<file path="src/rtl/control_booth.sv">
// control_booth -- Moore controller for a radix-2 Booth multiplier.
//
// Sequences an external datapath that holds the multiplicand M, the multiplier
// Q and the accumulator A. The Booth extra bit Q(-1) and the iteration counter
// are kept here. When fin is high, the product is available in A:Q.
//
// Parameters:
//   N          number of Booth iterations (multiplier width), 1..7
// Ports:
//   clk        rising-edge clock
//   reset      synchronous, active-high
//   start      level request to begin a multiplication (sampled in IDLE/DONE)
//   q0         LSB of the multiplier register Q
//   CargaM     load M
//   CargaQ     load Q
//   CargaA     load A (selA picks the source)
//   selA       A input select: 0 = zero, 1 = adder/subtractor result
//   resta      adder mode: 1 = A-M, 0 = A+M
//   DesplazaA  arithmetic right shift of A
//   DesplazaQ  right shift of Q (MSB fed from A[0])
//   q_1        Booth extra bit Q(-1)
//   ocupado    busy: high in every state except IDLE and DONE
//   fin        product valid, high only in DONE
//   cuenta     remaining iterations
module control_booth #(
  parameter int N = 3
) (
  input  logic       clk,
  input  logic       reset,
  input  logic       start,
  input  logic       q0,
  output logic       CargaM,
  output logic       CargaQ,
  output logic       CargaA,
  output logic       selA,
  output logic       resta,
  output logic       DesplazaA,
  output logic       DesplazaQ,
  output logic       q_1,
  output logic       ocupado,
  output logic       fin,
  output logic [2:0] cuenta
);

  typedef enum logic [2:0] {
    IDLE  = 3'd0,
    LOAD  = 3'd1,
    EVAL  = 3'd2,
    ADD   = 3'd3,
    SUB   = 3'd4,
    SHIFT = 3'd5,
    DONE  = 3'd6
  } state_t;

  state_t     state, state_next;
  logic       q_1_r;
  logic [2:0] cuenta_r;

  // State register plus the two data registers this block owns.
  always_ff @(posedge clk) begin
    if (reset) begin
      state    <= IDLE;
      q_1_r    <= 1'b0;
      cuenta_r <= '0;
    end else begin
      state <= state_next;
      case (state)
        LOAD: begin
          q_1_r    <= 1'b0;
          cuenta_r <= 3'(N);
        end
        SHIFT: begin
          // q0 is still the pre-shift LSB, which becomes the new Q(-1).
          q_1_r    <= q0;
          cuenta_r <= cuenta_r - 3'd1;
        end
        default: ;
      endcase
    end
  end

  // Next-state logic and Moore output decode.
  always_comb begin
    state_next = state;
    CargaM     = 1'b0;
    CargaQ     = 1'b0;
    CargaA     = 1'b0;
    selA       = 1'b0;
    resta      = 1'b0;
    DesplazaA  = 1'b0;
    DesplazaQ  = 1'b0;
    ocupado    = 1'b1;
    fin        = 1'b0;

    case (state)
      IDLE: begin
        ocupado = 1'b0;
        if (start) state_next = LOAD;
      end
      LOAD: begin
        CargaM     = 1'b1;
        CargaQ     = 1'b1;
        CargaA     = 1'b1;
        state_next = EVAL;
      end
      EVAL: begin
        case ({q0, q_1_r})
          2'b10:   state_next = SUB;
          2'b01:   state_next = ADD;
          default: state_next = SHIFT;
        endcase
      end
      ADD: begin
        CargaA     = 1'b1;
        selA       = 1'b1;
        state_next = SHIFT;
      end
      SUB: begin
        CargaA     = 1'b1;
        selA       = 1'b1;
        resta      = 1'b1;
        state_next = SHIFT;
      end
      SHIFT: begin
        DesplazaA  = 1'b1;
        DesplazaQ  = 1'b1;
        state_next = (cuenta_r == 3'd1) ? DONE : EVAL;
      end
      DONE: begin
        ocupado = 1'b0;
        fin     = 1'b1;
        // Level handshake: wait for start to drop so one request gives one product.
        if (!start) state_next = IDLE;
      end
      default: begin
        ocupado    = 1'b0;
        state_next = IDLE;
      end
    endcase
  end

  assign q_1    = q_1_r;
  assign cuenta = cuenta_r;

endmodule

</file>
<file path="config.mk">
export PLATFORM = asap7
export DESIGN_NAME = control_booth
export DESIGN_NICKNAME = d
export VERILOG_FILES = /design/src/rtl/control_booth.sv
export SDC_FILE = /design/constraint.sdc
export NUM_CORES = 1
export LEC_CHECK = 0
export ABC_CLOCK_PERIOD_IN_PS = 185
export BUFFER_PORTS_ARGS = -buffer_cell BUFx2_ASAP7_75t_R
export CAP_MARGIN = 20
export CORE_UTILIZATION = 35
export CORNER = TC
export CTS_BUF_LIST = BUFx2_ASAP7_75t_R BUFx4_ASAP7_75t_R BUFx8_ASAP7_75t_R
export DETAILED_ROUTE_END_ITERATION = 16
export HOLD_SLACK_MARGIN = 15.0
export PLACE_DENSITY = 0.62
export SLEW_MARGIN = 20
export SYNTH_ARGS = -nofsm -noshare
export SYNTH_HDL_FRONTEND = slang
export SYNTH_SLANG_ARGS = --single-unit
</file>
<file path="constraint.sdc">
# times in ps, capacitances in fF
create_clock -name clk -period 185 [get_ports clk]
set_input_delay 18.5 -clock clk [delete_from_list [all_inputs] [get_ports clk]]
set_output_delay 18.5 -clock clk [all_outputs]
set_load 2 [all_outputs]
</file>
# Word level (Yosys, flattened, before mapping)
# Index checks and enable logic that the tools add are counted.
# W data, S select, Z words.
[word_totals]
register_bits = 7
word_cells = 35
output_inout_bits = 13
in_bits = 4
[classes]
eq_ne = 11
n_reduce_logical = 6
addsub = 1
muxes = 14
[op_table]
columns = ["op", "count"]
rows = [
  ["$pmux W3 S6", 1],
  ["$pmux W3 S2", 2],
  ["$eq A3 B3 Y1 const B", 3],
  ["$mux W3", 3],
  ["$mux W1", 7],
  ["$eq A3 B1 Y1 const B", 2],
  ["$eq A3 B2 Y1 const B", 2],
  ["$reduce_or A5 Y1", 1],
  ["$ne A2 B2 Y1 const B", 2],
  ["$logic_not A3 Y1", 1],
  ["$reduce_or A3 Y1", 1],
  ["$sub A3 B1 Y3 const B", 1],
  ["$eq A2 B1 Y1 const B", 1],
  ["$eq A2 B2 Y1 const B", 1],
  ["$pmux W1 S2", 1],
  ["$reduce_and A2 Y1", 1],
  ["$reduce_bool A2 Y1", 1],
  ["$reduce_or A2 Y1", 1],
]

# Depth between registers and ports, before layout
# Gate-level depths: netlist of the first run.
[depth]
ltp_word = 3
depth_mapped = 5
depth_no_buf = 4

# Least setup slack after synthesis of the first run
# OpenSTA, ideal clock, no wires.
[synth_timing]
kind = "reg2reg"
start = "reg state[0]"
end = "reg cuenta_r[2], in the netlist cuenta[2]"
setup_time_ps = 17.8
t_required_ps = 167.2
n_path_buf = 1
period_less_slack_ps = 209.9
t_arrival_ps = 192.1
slack_ps = -24.9
path_stages_with_launch = 6
cell_sequence = "DFFHQNx1 > INVx5 > AND3x1 > BUFx6f > AND4x1 > OA21x2"
[synth_between]
elab_chain_len = 2
elab_cells_between_ends = 4
classes_between = "eq/ne (2); mux (1); reduce/logical (1)"
[synth_lines]
columns = ["item", "line", "rtl"]
rows = [
  ["from (decl)", "55", "state_t state, state_next;"],
  ["from (signal assigned)", "66", "state <= state_next;"],
  ["$eq A3 B3 Y1 or $eq A3 B1 Y1 (tied branches)", "67", "case (state)"],
  ["$pmux W3 S2 or $reduce_bool A2 Y1 (tied branches)", "--", ""],
  ["to (signal assigned)", "70", "cuenta_r <= 3'(N);"],
  ["to (signal assigned)", "75", "cuenta_r <= cuenta_r - 3'd1;"],
  ["to (decl)", "57", "logic [2:0] cuenta_r;"],
]
# Parallel ways exist; a longest one is shown, timed or not.
# A chain may end at the register's enable or synchronous reset.

# Final worst setup path of the first run
[layout_timing]
start = "reg state[0]"
end = "out selA"
[layout_between]
elab_chain_len = 3
elab_cells_between_ends = 4
classes_between = "eq/ne (2); mux (1); reduce/logical (1)"
[layout_lines]
columns = ["item", "line", "rtl"]
rows = [
  ["$eq A3 B3 Y1 or $eq A3 B2 Y1 (tied branches)", "95", "case (state)"],
  ["$reduce_or A2 Y1 (no line) (*)", "--", ""],
  ["$mux W1 (*)", "95", ""],
  ["to (decl)", "35", "output logic selA,"],
]
# Every way passes the cells marked *; elsewhere a longest branch is shown, timed or not.

==> flow_summary.ini, run 1 <==
[synthesis]
synthAdderAreaFrac_pct = 0
ys_seq_elements = 7
synthCells = 61
ys.warnings.count = 1
yosysTopAreaCell = DFFHQNx1
syn-cell-area_um2 = 6.87
synth_ff_type = DFFHQNx1
synth_cell_type_count = 20
yosys-top-cells-count = DFFHQNx1 (7), AND3x1 (6), AO21x1 (6), INVx1 (6), AND2x2 (5)
ys_seq_area_share_pct = 29.7
synth_nets = 65
yosysTopAreaCellShare_pct = 29.7
synthArstFlopShare_pct = 0
syn_area_per_cell_um2 = 0.113
synthXorXnorAreaFrac_pct = 0
synth-compound-area-share_pct = 25.5
synth-simple-area-share_pct = 30.1
synth_most_common_cell = DFFHQNx1
synth_comb_area_leader = simple AND/OR/NAND/NOR gates
synth.area.top_cells = DFFHQNx1 (30%), AND3x1 (7.6%), AO21x1 (7.6%), OA211x2 (6.8%), AND2x2 (6.4%)

[floorplan]
die_h_um = 6.43
initial_utilization_pct = 36.3
num_rows = 16
dieArea_um2 = 41.3
dieWidth_um = 6.43
coreArea_um2 = 18.9
ios = 17

[cts]
cts-root-buf = BUFx2
clkTransAtPathRegs_ps = 18
tritoncts = built
clkLatencyLatePin_ps = 39
clockBufferDepth = 2
cts_buffers = 3
clock_sinks = 7
htreeDepth = 1

[setup_path]
path_cells = INVx5 -> BUFx6f -> AND3x1 -> OR2x2 -> BUFx6f
cpMaxStageDelayCell = DFFHQNx2
crit_required_ps = 167
start_kind = register
cpPeakStageDelay_ps = 73
rr_worst_depth = 6
startpoint = state[0]
crit_top_cell = BUFx6f
crit_type = reg2out
r2r_slack_ps = -22
critPathArrivalTime_ps = 205
r2r-end = cuenta[1]
crit_path_end_kind = output pin
crit_path_max_fanout = 4
crit-reg2reg-launch = state[0]

[timing]
slew_headroom_pct = 86.8
rsz0062_at_grt = yes
hold_violations = 0
tightest_slew_ps = 42.2
post-route-period-util_pct = 121
slew_violations = 0
finClkSkew_ps = 3.52
period_minus_slack_ps = 223
setup_viol = 13
fin_tns_setup_ps = -328
max_freq_ghz = 4.48
holdWs_ps = 15.7
setup_ws_ps = -38.1

[detailed_routing]
ant_nets = 0
wl_um = 143
routed_via_density = 5.06
vias = 633
drt_iter0_drc = 10
drcViolationCount = 0
firstDrtPassIters = 2
routedWlPerCell_um = 1.14

[finish]
num_antenna_cells = 0
drive_gt1_share_pct = 62.4
fin_nets = 98
final_cell_count_no_fill = 125
area_growth_syn_to_layout_pct = 59.2
regArea_um2 = 2.07
fillers = 112
multi_input_area_um2 = 3.99

[place]
dp_slack_ps = -9.03
gp_congestion = 0.473
dp_hpwl_um = 107
portBuffers = 16
place_inst = 113

[min_path]
hold_depth = 4
holdPathEnd = state[0]
hp-start = reset
hold_class = in2reg

[status]
status = finished with violations
violations = negative setup slack

[global_route]
first_global_vias = 624
grt_pass1_wl_um = 238
grt_max_degree = 12
grt_overflow_total = 0
grt_usage_pct = 4.48

[power]
p_per_area_nw_per_um2 = 12200
ir_drop_v = 0.00367
leakage_nw = 13.0

[job]
cap_violations = 0
## timing repair
action | in CTS | in global routing
setup endpoints to repair | 13 | 14
setup buffers | 2 | 4
hold buffers | 2 | 0
hold endpoints to repair | 1 | 0
gates resized for setup | 17 | 5
pin swaps | 5 | 2
## where the power goes
part	internal (W)	switching [W]	total, W
sequential	0.0000488	0.00000327	0.0000521
combinational	0.0000253	0.0000197	0.0000450
clock	0.0000178	0.0000182	0.0000361
total	0.0000920	0.0000412	0.000133
## metal layers
layer | up-vias | track usage [%] | wire length [um]
M7 | - | 0 | 0
M6 | 0 | 0 | 0
M5 | 0 | 1.66 | 7
M4 | 16 | 3.23 | 11
M3 | 30 | 8.27 | 71
M2 | 319 | 8.90 | 53
M1 | 268 | - | -
## area by class of cell
type | count | share of cell area, %
clock inverter | 1 | 0.533
multi-input combinational | 40 | 36.5
timing repair buffer | 33 | 28.9
sequential | 7 | 18.9
inverter | 9 | 4.53
clock buffer | 3 | 2.00
tap | 32 | 8.53
## flip-flops by register name (all words and copies together), names as in the netlist
signal	flops
cuenta	3
q_1	1
state	3
## layout by cell type, fill, tap and decap left out
cell type and count:
AND2x4 2, INVx5 1, NAND2x2 1, AND4x2 1, INVx2 2, AND4x1 1, OR4x1 1, AO21x1 6
AND2x2 3, OR2x2 1, AND3x1 6, AOI21x1 3, BUFx2 12, BUFx6f 7, OR3x1 3, DFFHQNx2 2
INVx3 1, NOR2x1 2, OA211x2 4, BUFx3 17, INVx1 6, OA21x2 4, DFFHQNx1 5, NAND2x1 2
## per-stage QoR
step | cell area, um2 | power, W | util (%)
CTS | 10.3 | 0.000129 | 54.7
finish | 10.9 | 0.000133 | 57.9
detailed placement | 9.26 | 0.0000893 | 49.0
floorplan | 6.88 | 0.0000771 | -
global route | 10.9 | 0.000138 | 57.9
global placement | 9.26 | 0.0000894 | 49.0
## kinds of logic after synthesis
kind of cell	count (synthesis)
AOI/OAI and AO/OA	17
buffers and inverters	14
DFF	7
and+or+nand+nor	23
## worst max-delay path by stage
stage	end	slack (ps)
global route	selA	-45
CTS	ocupado	-38
global placement	cuenta[1]	-6
detailed placement	cuenta[1]	-9
finish	selA	-38
floorplan	cuenta[2]	-22
## critical path: cells and delay by family, from the launching register on
kind / cells / cell delay (ps)
buf+inv: 3 / 49
flops: 1 / 73
simple gates: 2 / 43
No activity file was read; power rests on OpenSTA's default activity.
==> run 2: changes to the inputs <==
- BUFFER_PORTS_ARGS: -buffer_cell BUFx2_ASAP7_75t_R -> default
- DONT_BUFFER_PORTS: default -> 1
- PLACE_DENSITY: 0.62 -> 0.54
==> run 2 against run 1 <==
  * Die area stayed put
  * Utilization is 3.4 points lower
  * Cell count is 7.2% lower
  * The flow still finishes with violations (negative setup slack)
  * Sequential share of layout area is 1.0 points higher
  * Hold slack better by 2.0 ps
  * Count of clock-buffer cells in the layout is 1 higher
  * Non-clock buffer count is 9 lower
  * Clock skew is 1.6 ps lower
  * Sequential cell count stayed put
  * Combinational power is 4.4% lower
  * Critical path depth is 1 lower
  * Wire length is 4.9% higher
==> flow_summary.ini, run 2 (synthesis gave the netlist of run 1 again) <==
[detailed_routing]
drt_iter0_drc = 6
routed_via_density = 5.16
routedWlPerCell_um = 1.29
ant_nets = 0
vias = 598
drcViolationCount = 0
wl_um = 150
firstDrtPassIters = 2

[place]
portBuffers = 0
dp_slack_ps = -2.37
gp_congestion = 0.479
dp_hpwl_um = 103
placed_area_um2 = 8.47

[timing]
max_freq_ghz = 4.67
setup_ws_ps = -29.0
slew_violations = 0
hold_violations = 0
slew_headroom_pct = 86.5
rsz0062_at_grt = yes
period_minus_slack_ps = 214
setup_viol = 16
post-route-period-util_pct = 116
finClkSkew_ps = 1.91
tightest_slew_ps = 43.1

[cts]
clockBufferDepth = 2
cts_buffers = 3
clkLatencyLatePin_ps = 38
htreeDepth = 1
clkTransAtPathRegs_ps = 17
clock_sinks = 7
tritoncts = built
cts-root-buf = BUFx2

[power]
p_seq_share_pct = 38.4
clkPwrFrac_pct = 29.8
ir_drop_v = 0.00253
p_sw_w = 0.0000410
leakage_nw = 11.6
combPwrFrac_pct = 31.8
p_int_w = 0.0000943
p_per_area_nw_per_um2 = 13100
swShare_pct = 30.3

[setup_path]
critPathArrivalTime_ps = 196
crit_path_end_kind = output pin
crit_required_ps = 167
start_kind = register
crit_path_max_fanout = 3
startpoint = state[0]
crit_type = reg2out
crit-reg2reg-launch = state[0]

[floorplan]
initial_utilization_pct = 36.3
die_h_um = 6.43
coreArea_um2 = 18.9
num_rows = 16
ios = 17
dieArea_um2 = 41.3
dieWidth_um = 6.43

[status]
status = finished with violations
violations = negative setup slack

[finish]
final_common_cell = BUFx3
regArea_um2 = 2.06
fillers = 125
mostFrequentLayoutCells = BUFx3 (12), BUFx2 (9), BUFx6f (7)
area_growth_syn_to_layout_pct = 49.9
fin_nets = 89
multi_input_area_um2 = 4.07
drive_gt1_share_pct = 60.7
stdcell_area_um2 = 10.3
num_antenna_cells = 0

[min_path]
hp-start = reset
hold_class = in2reg

[global_route]
grt_pass1_wl_um = 247
grt_max_degree = 12
grt_usage_pct = 4.88
first_global_vias = 596
grt_overflow_total = 0

[job]
cap_violations = 0
run 2: changes by cell type in the layout (fill, tap and decap cells not counted), sizes merged:
cell,previous run,this run
INV,10,9
BUF,36,28
run 2: final timing paths:
path,depth (start not counted),end,slack [ps]
worst min-delay path,4,state[0],18
worst max-delay path,4,DesplazaQ,-29
worst min register to register,3,state[0],86
worst max register to register,6,cuenta[1],-27
run 2: repair_timing:
| item | CTS | global route |
|---|---|---|
| pin swaps | 5 | 1 |
| resized for setup | 11 | 3 |
| cloned | 0 | 0 |
| setup endpoints to repair | 11 | 16 |
| hold buffers | 5 | 0 |
| endpoints found under the hold margin | 5 | 0 |
| setup buffers | 6 | 1 |
run 2: power groups by stage:
stage	Combinational, W	Clock [W]	Sequential (W)
after floorplan	0.0000235	0	0.0000535
after global placement	0.0000318	0	0.0000533
after detailed placement	0.0000317	0	0.0000533
after CTS	0.0000415	0.0000403	0.0000519
after global routing	0.0000448	0.0000424	0.0000521
final	0.0000430	0.0000404	0.0000519
run 2: metrics by stage:
| stage | power (W) | hold slack (ps) | utilization (%) | setup TNS (ps) | cells |
|---|---|---|---|---|---|
| global route | 0.000139 | 17.2 | 54.5 | -381 | 116 |
| global placement | 0.0000850 | 11.4 | 44.8 | -0.629 | 100 |
| finish | 0.000135 | 17.7 | 54.5 | -296 | 116 |
| detailed placement | 0.0000850 | 11.4 | 44.8 | -3.29 | 100 |
| CTS | 0.000134 | 16.7 | 53.6 | -246 | 115 |
| floorplan | 0.0000771 | 11.3 | - | -25.3 | 61 |
run 2: layout make-up:
type	instances	share of cell area, %
Clock buffer	4	2.83
Inverter	9	4.96
Timing Repair Buffer	24	23.7
Multi-Input combinational cell	40	39.5
Sequential cell	7	20.0
Tap cell	32	9.07
run 2: routing by layer:
metal,track usage (%),wire length (um),up-vias
M1,-,-,250
M2,9.99,60,302
M3,8.96,68,30
M4,2.02,12,16
M5,3.11,9,0
M6,0,0,0
M7,0,0,-
run 2: worst max-delay path, cell delays in order (launching register included):
cell      delay, ps
DFFHQNx2         76
INVx5            13
AND3x1           28
BUFx3            21
BUFx6f           18
==> run 3: changes to the inputs <==
- HOLD_SLACK_MARGIN: 15.0 -> 5.0
- PLACE_DENSITY: 0.54 -> 0.58
==> run 3 against run 2 <==
  * The flow still finishes with violations (negative setup slack)
  * Hold slack worse by 6.7 ps
  * Power is 6.4% lower
  * First-iteration DRC count unchanged
  * Cell count shrank 2.6%
  * Largest cell class unchanged
  * Highest routed layer unchanged
==> flow_summary.ini, run 3 (synthesis gave the netlist of run 1 again) <==
[status]
status = finished with violations
violations = negative setup slack

[detailed_routing]
ant_nets = 0
routedWlPerCell_um = 1.24
wl_um = 140
vias = 599
routed_via_density = 5.30
firstDrtPassIters = 2
drt_iter0_drc = 6
drcViolationCount = 0

[cts]
htreeDepth = 1
clock_sinks = 7
tritoncts = built
clkTransAtPathRegs_ps = 17
clockBufferDepth = 2
clkLatencyLatePin_ps = 39
cts_buffers = 3
cts-root-buf = BUFx2

[power]
clkPwrFrac_pct = 29.6
total_power_w = 0.000127
p_sw_w = 0.0000406
p_per_area_nw_per_um2 = 13000
swShare_pct = 32.0
p_seq_share_pct = 41.1
combPwrFrac_pct = 29.3
p_int_w = 0.0000861
leakage_nw = 10.4
ir_drop_v = 0.00294

[setup_path]
critPathArrivalTime_ps = 196
r2r_slack_ps = -26
crit_type = reg2out
crit_path_max_fanout = 5
crit_path_end_kind = output pin
crit_required_ps = 167
start_kind = register

[global_route]
grt_usage_pct = 4.46
grt_overflow_total = 0
grt_max_degree = 12
grt_pass1_wl_um = 231
first_global_vias = 578

[place]
dp_hpwl_um = 104
dp_slack_ps = 1.44
gp_congestion = 0.489
place_inst = 98
portBuffers = 0

[floorplan]
initial_utilization_pct = 36.3
dieArea_um2 = 41.3
dieWidth_um = 6.43
num_rows = 16
die_h_um = 6.43
coreArea_um2 = 18.9
ios = 17

[finish]
final_core_util_pct = 51.4
final_cell_count_no_fill = 113
area_growth_syn_to_layout_pct = 41.4
fin_nets = 86
num_antenna_cells = 0
final_common_cell = BUFx3
drive_gt1_share_pct = 56.8
mostFrequentLayoutCells = BUFx3 (14), BUFx2 (7), INVx1 (6), AO21x1 (6), DFFHQNx1 (6)

[timing]
hold_violations = 0
max_freq_ghz = 4.66
setup_ws_ps = -29.4
tightest_slew_ps = 42.0
period_minus_slack_ps = 214
finClkSkew_ps = 2.54
slew_violations = 0
post-route-period-util_pct = 116
rsz0062_at_grt = yes
setup_viol = 12
slew_headroom_pct = 86.9

[min_path]
hold_class = in2reg

[job]
cap_violations = 0
run 3: changes by cell type in the layout (fill, tap and decap cells not counted), sizes merged:
cell	previous run	this run
BUF	28	24
INV	9	10
run 3: power groups by stage:
| stage | Combinational, W | Clock, W | Sequential, W |
|---|---|---|---|
| after floorplan | 0.0000235 | 0 | 0.0000535 |
| after global placement | 0.0000286 | 0 | 0.0000534 |
| after detailed placement | 0.0000284 | 0 | 0.0000534 |
| after CTS | 0.0000336 | 0.0000379 | 0.0000520 |
| after global routing | 0.0000387 | 0.0000396 | 0.0000522 |
| final | 0.0000371 | 0.0000375 | 0.0000521 |
run 3: layout make-up:
cell class | count | area [um2]
Fill cell | 98 | 9.19
Multi-Input combinational cell | 40 | 3.99
Sequential cell | 7 | 2.06
Timing Repair Buffer | 21 | 1.95
Tap cell | 32 | 0.933
Inverter | 9 | 0.496
Clock buffer | 3 | 0.219
Clock inverter | 1 | 0.0583
run 3: per-stage QoR:
stage	cell area [um2]	TNS (ps)	hold slack, ps
2_1_floorplan	6.88	-25.3	11.3
3_3_place_gp	8.18	0	11.4
3_5_place_dp	8.18	0	11.4
4_1_cts	9.33	-209	11.8
5_1_grt	9.71	-288	11.6
6_report	9.71	-225	11.0
run 3: worst paths after layout:
path | start | depth (start not counted) | endpoint
worst max-delay path | state[0] | 4 | DesplazaQ
worst min-delay path | q0 | 3 | state[0]
worst max register to register | state[0] | 6 | cuenta[1]
worst min register to register | state[2] | 3 | state[0]
run 3: routing by layer:
| metal | wire [um] | global-route usage, % | up-vias |
|---|---|---|---|
| M1 | - | - | 244 |
| M2 | 55 | 9.45 | 301 |
| M3 | 65 | 8.27 | 36 |
| M4 | 11 | 2.12 | 18 |
| M5 | 8 | 2.07 | 0 |
| M6 | 0 | 0 | 0 |
| M7 | 0 | 0 | - |
run 3: what timing repair did:
| action | in CTS | in global routing |
|---|---|---|
| hold buffers | 4 | 0 |
| setup buffers | 4 | 3 |
| hold endpoints to repair | 4 | 0 |
| pin swaps | 2 | 1 |
| endpoints found under the setup margin | 9 | 13 |
| gates resized for setup | 5 | 3 |
run 3: worst max-delay path: stages, from the launching register on:
cell      delay [ps]
DFFHQNx2          75
INVx5             15
AND3x1            28
BUFx3             20
BUFx6f            18
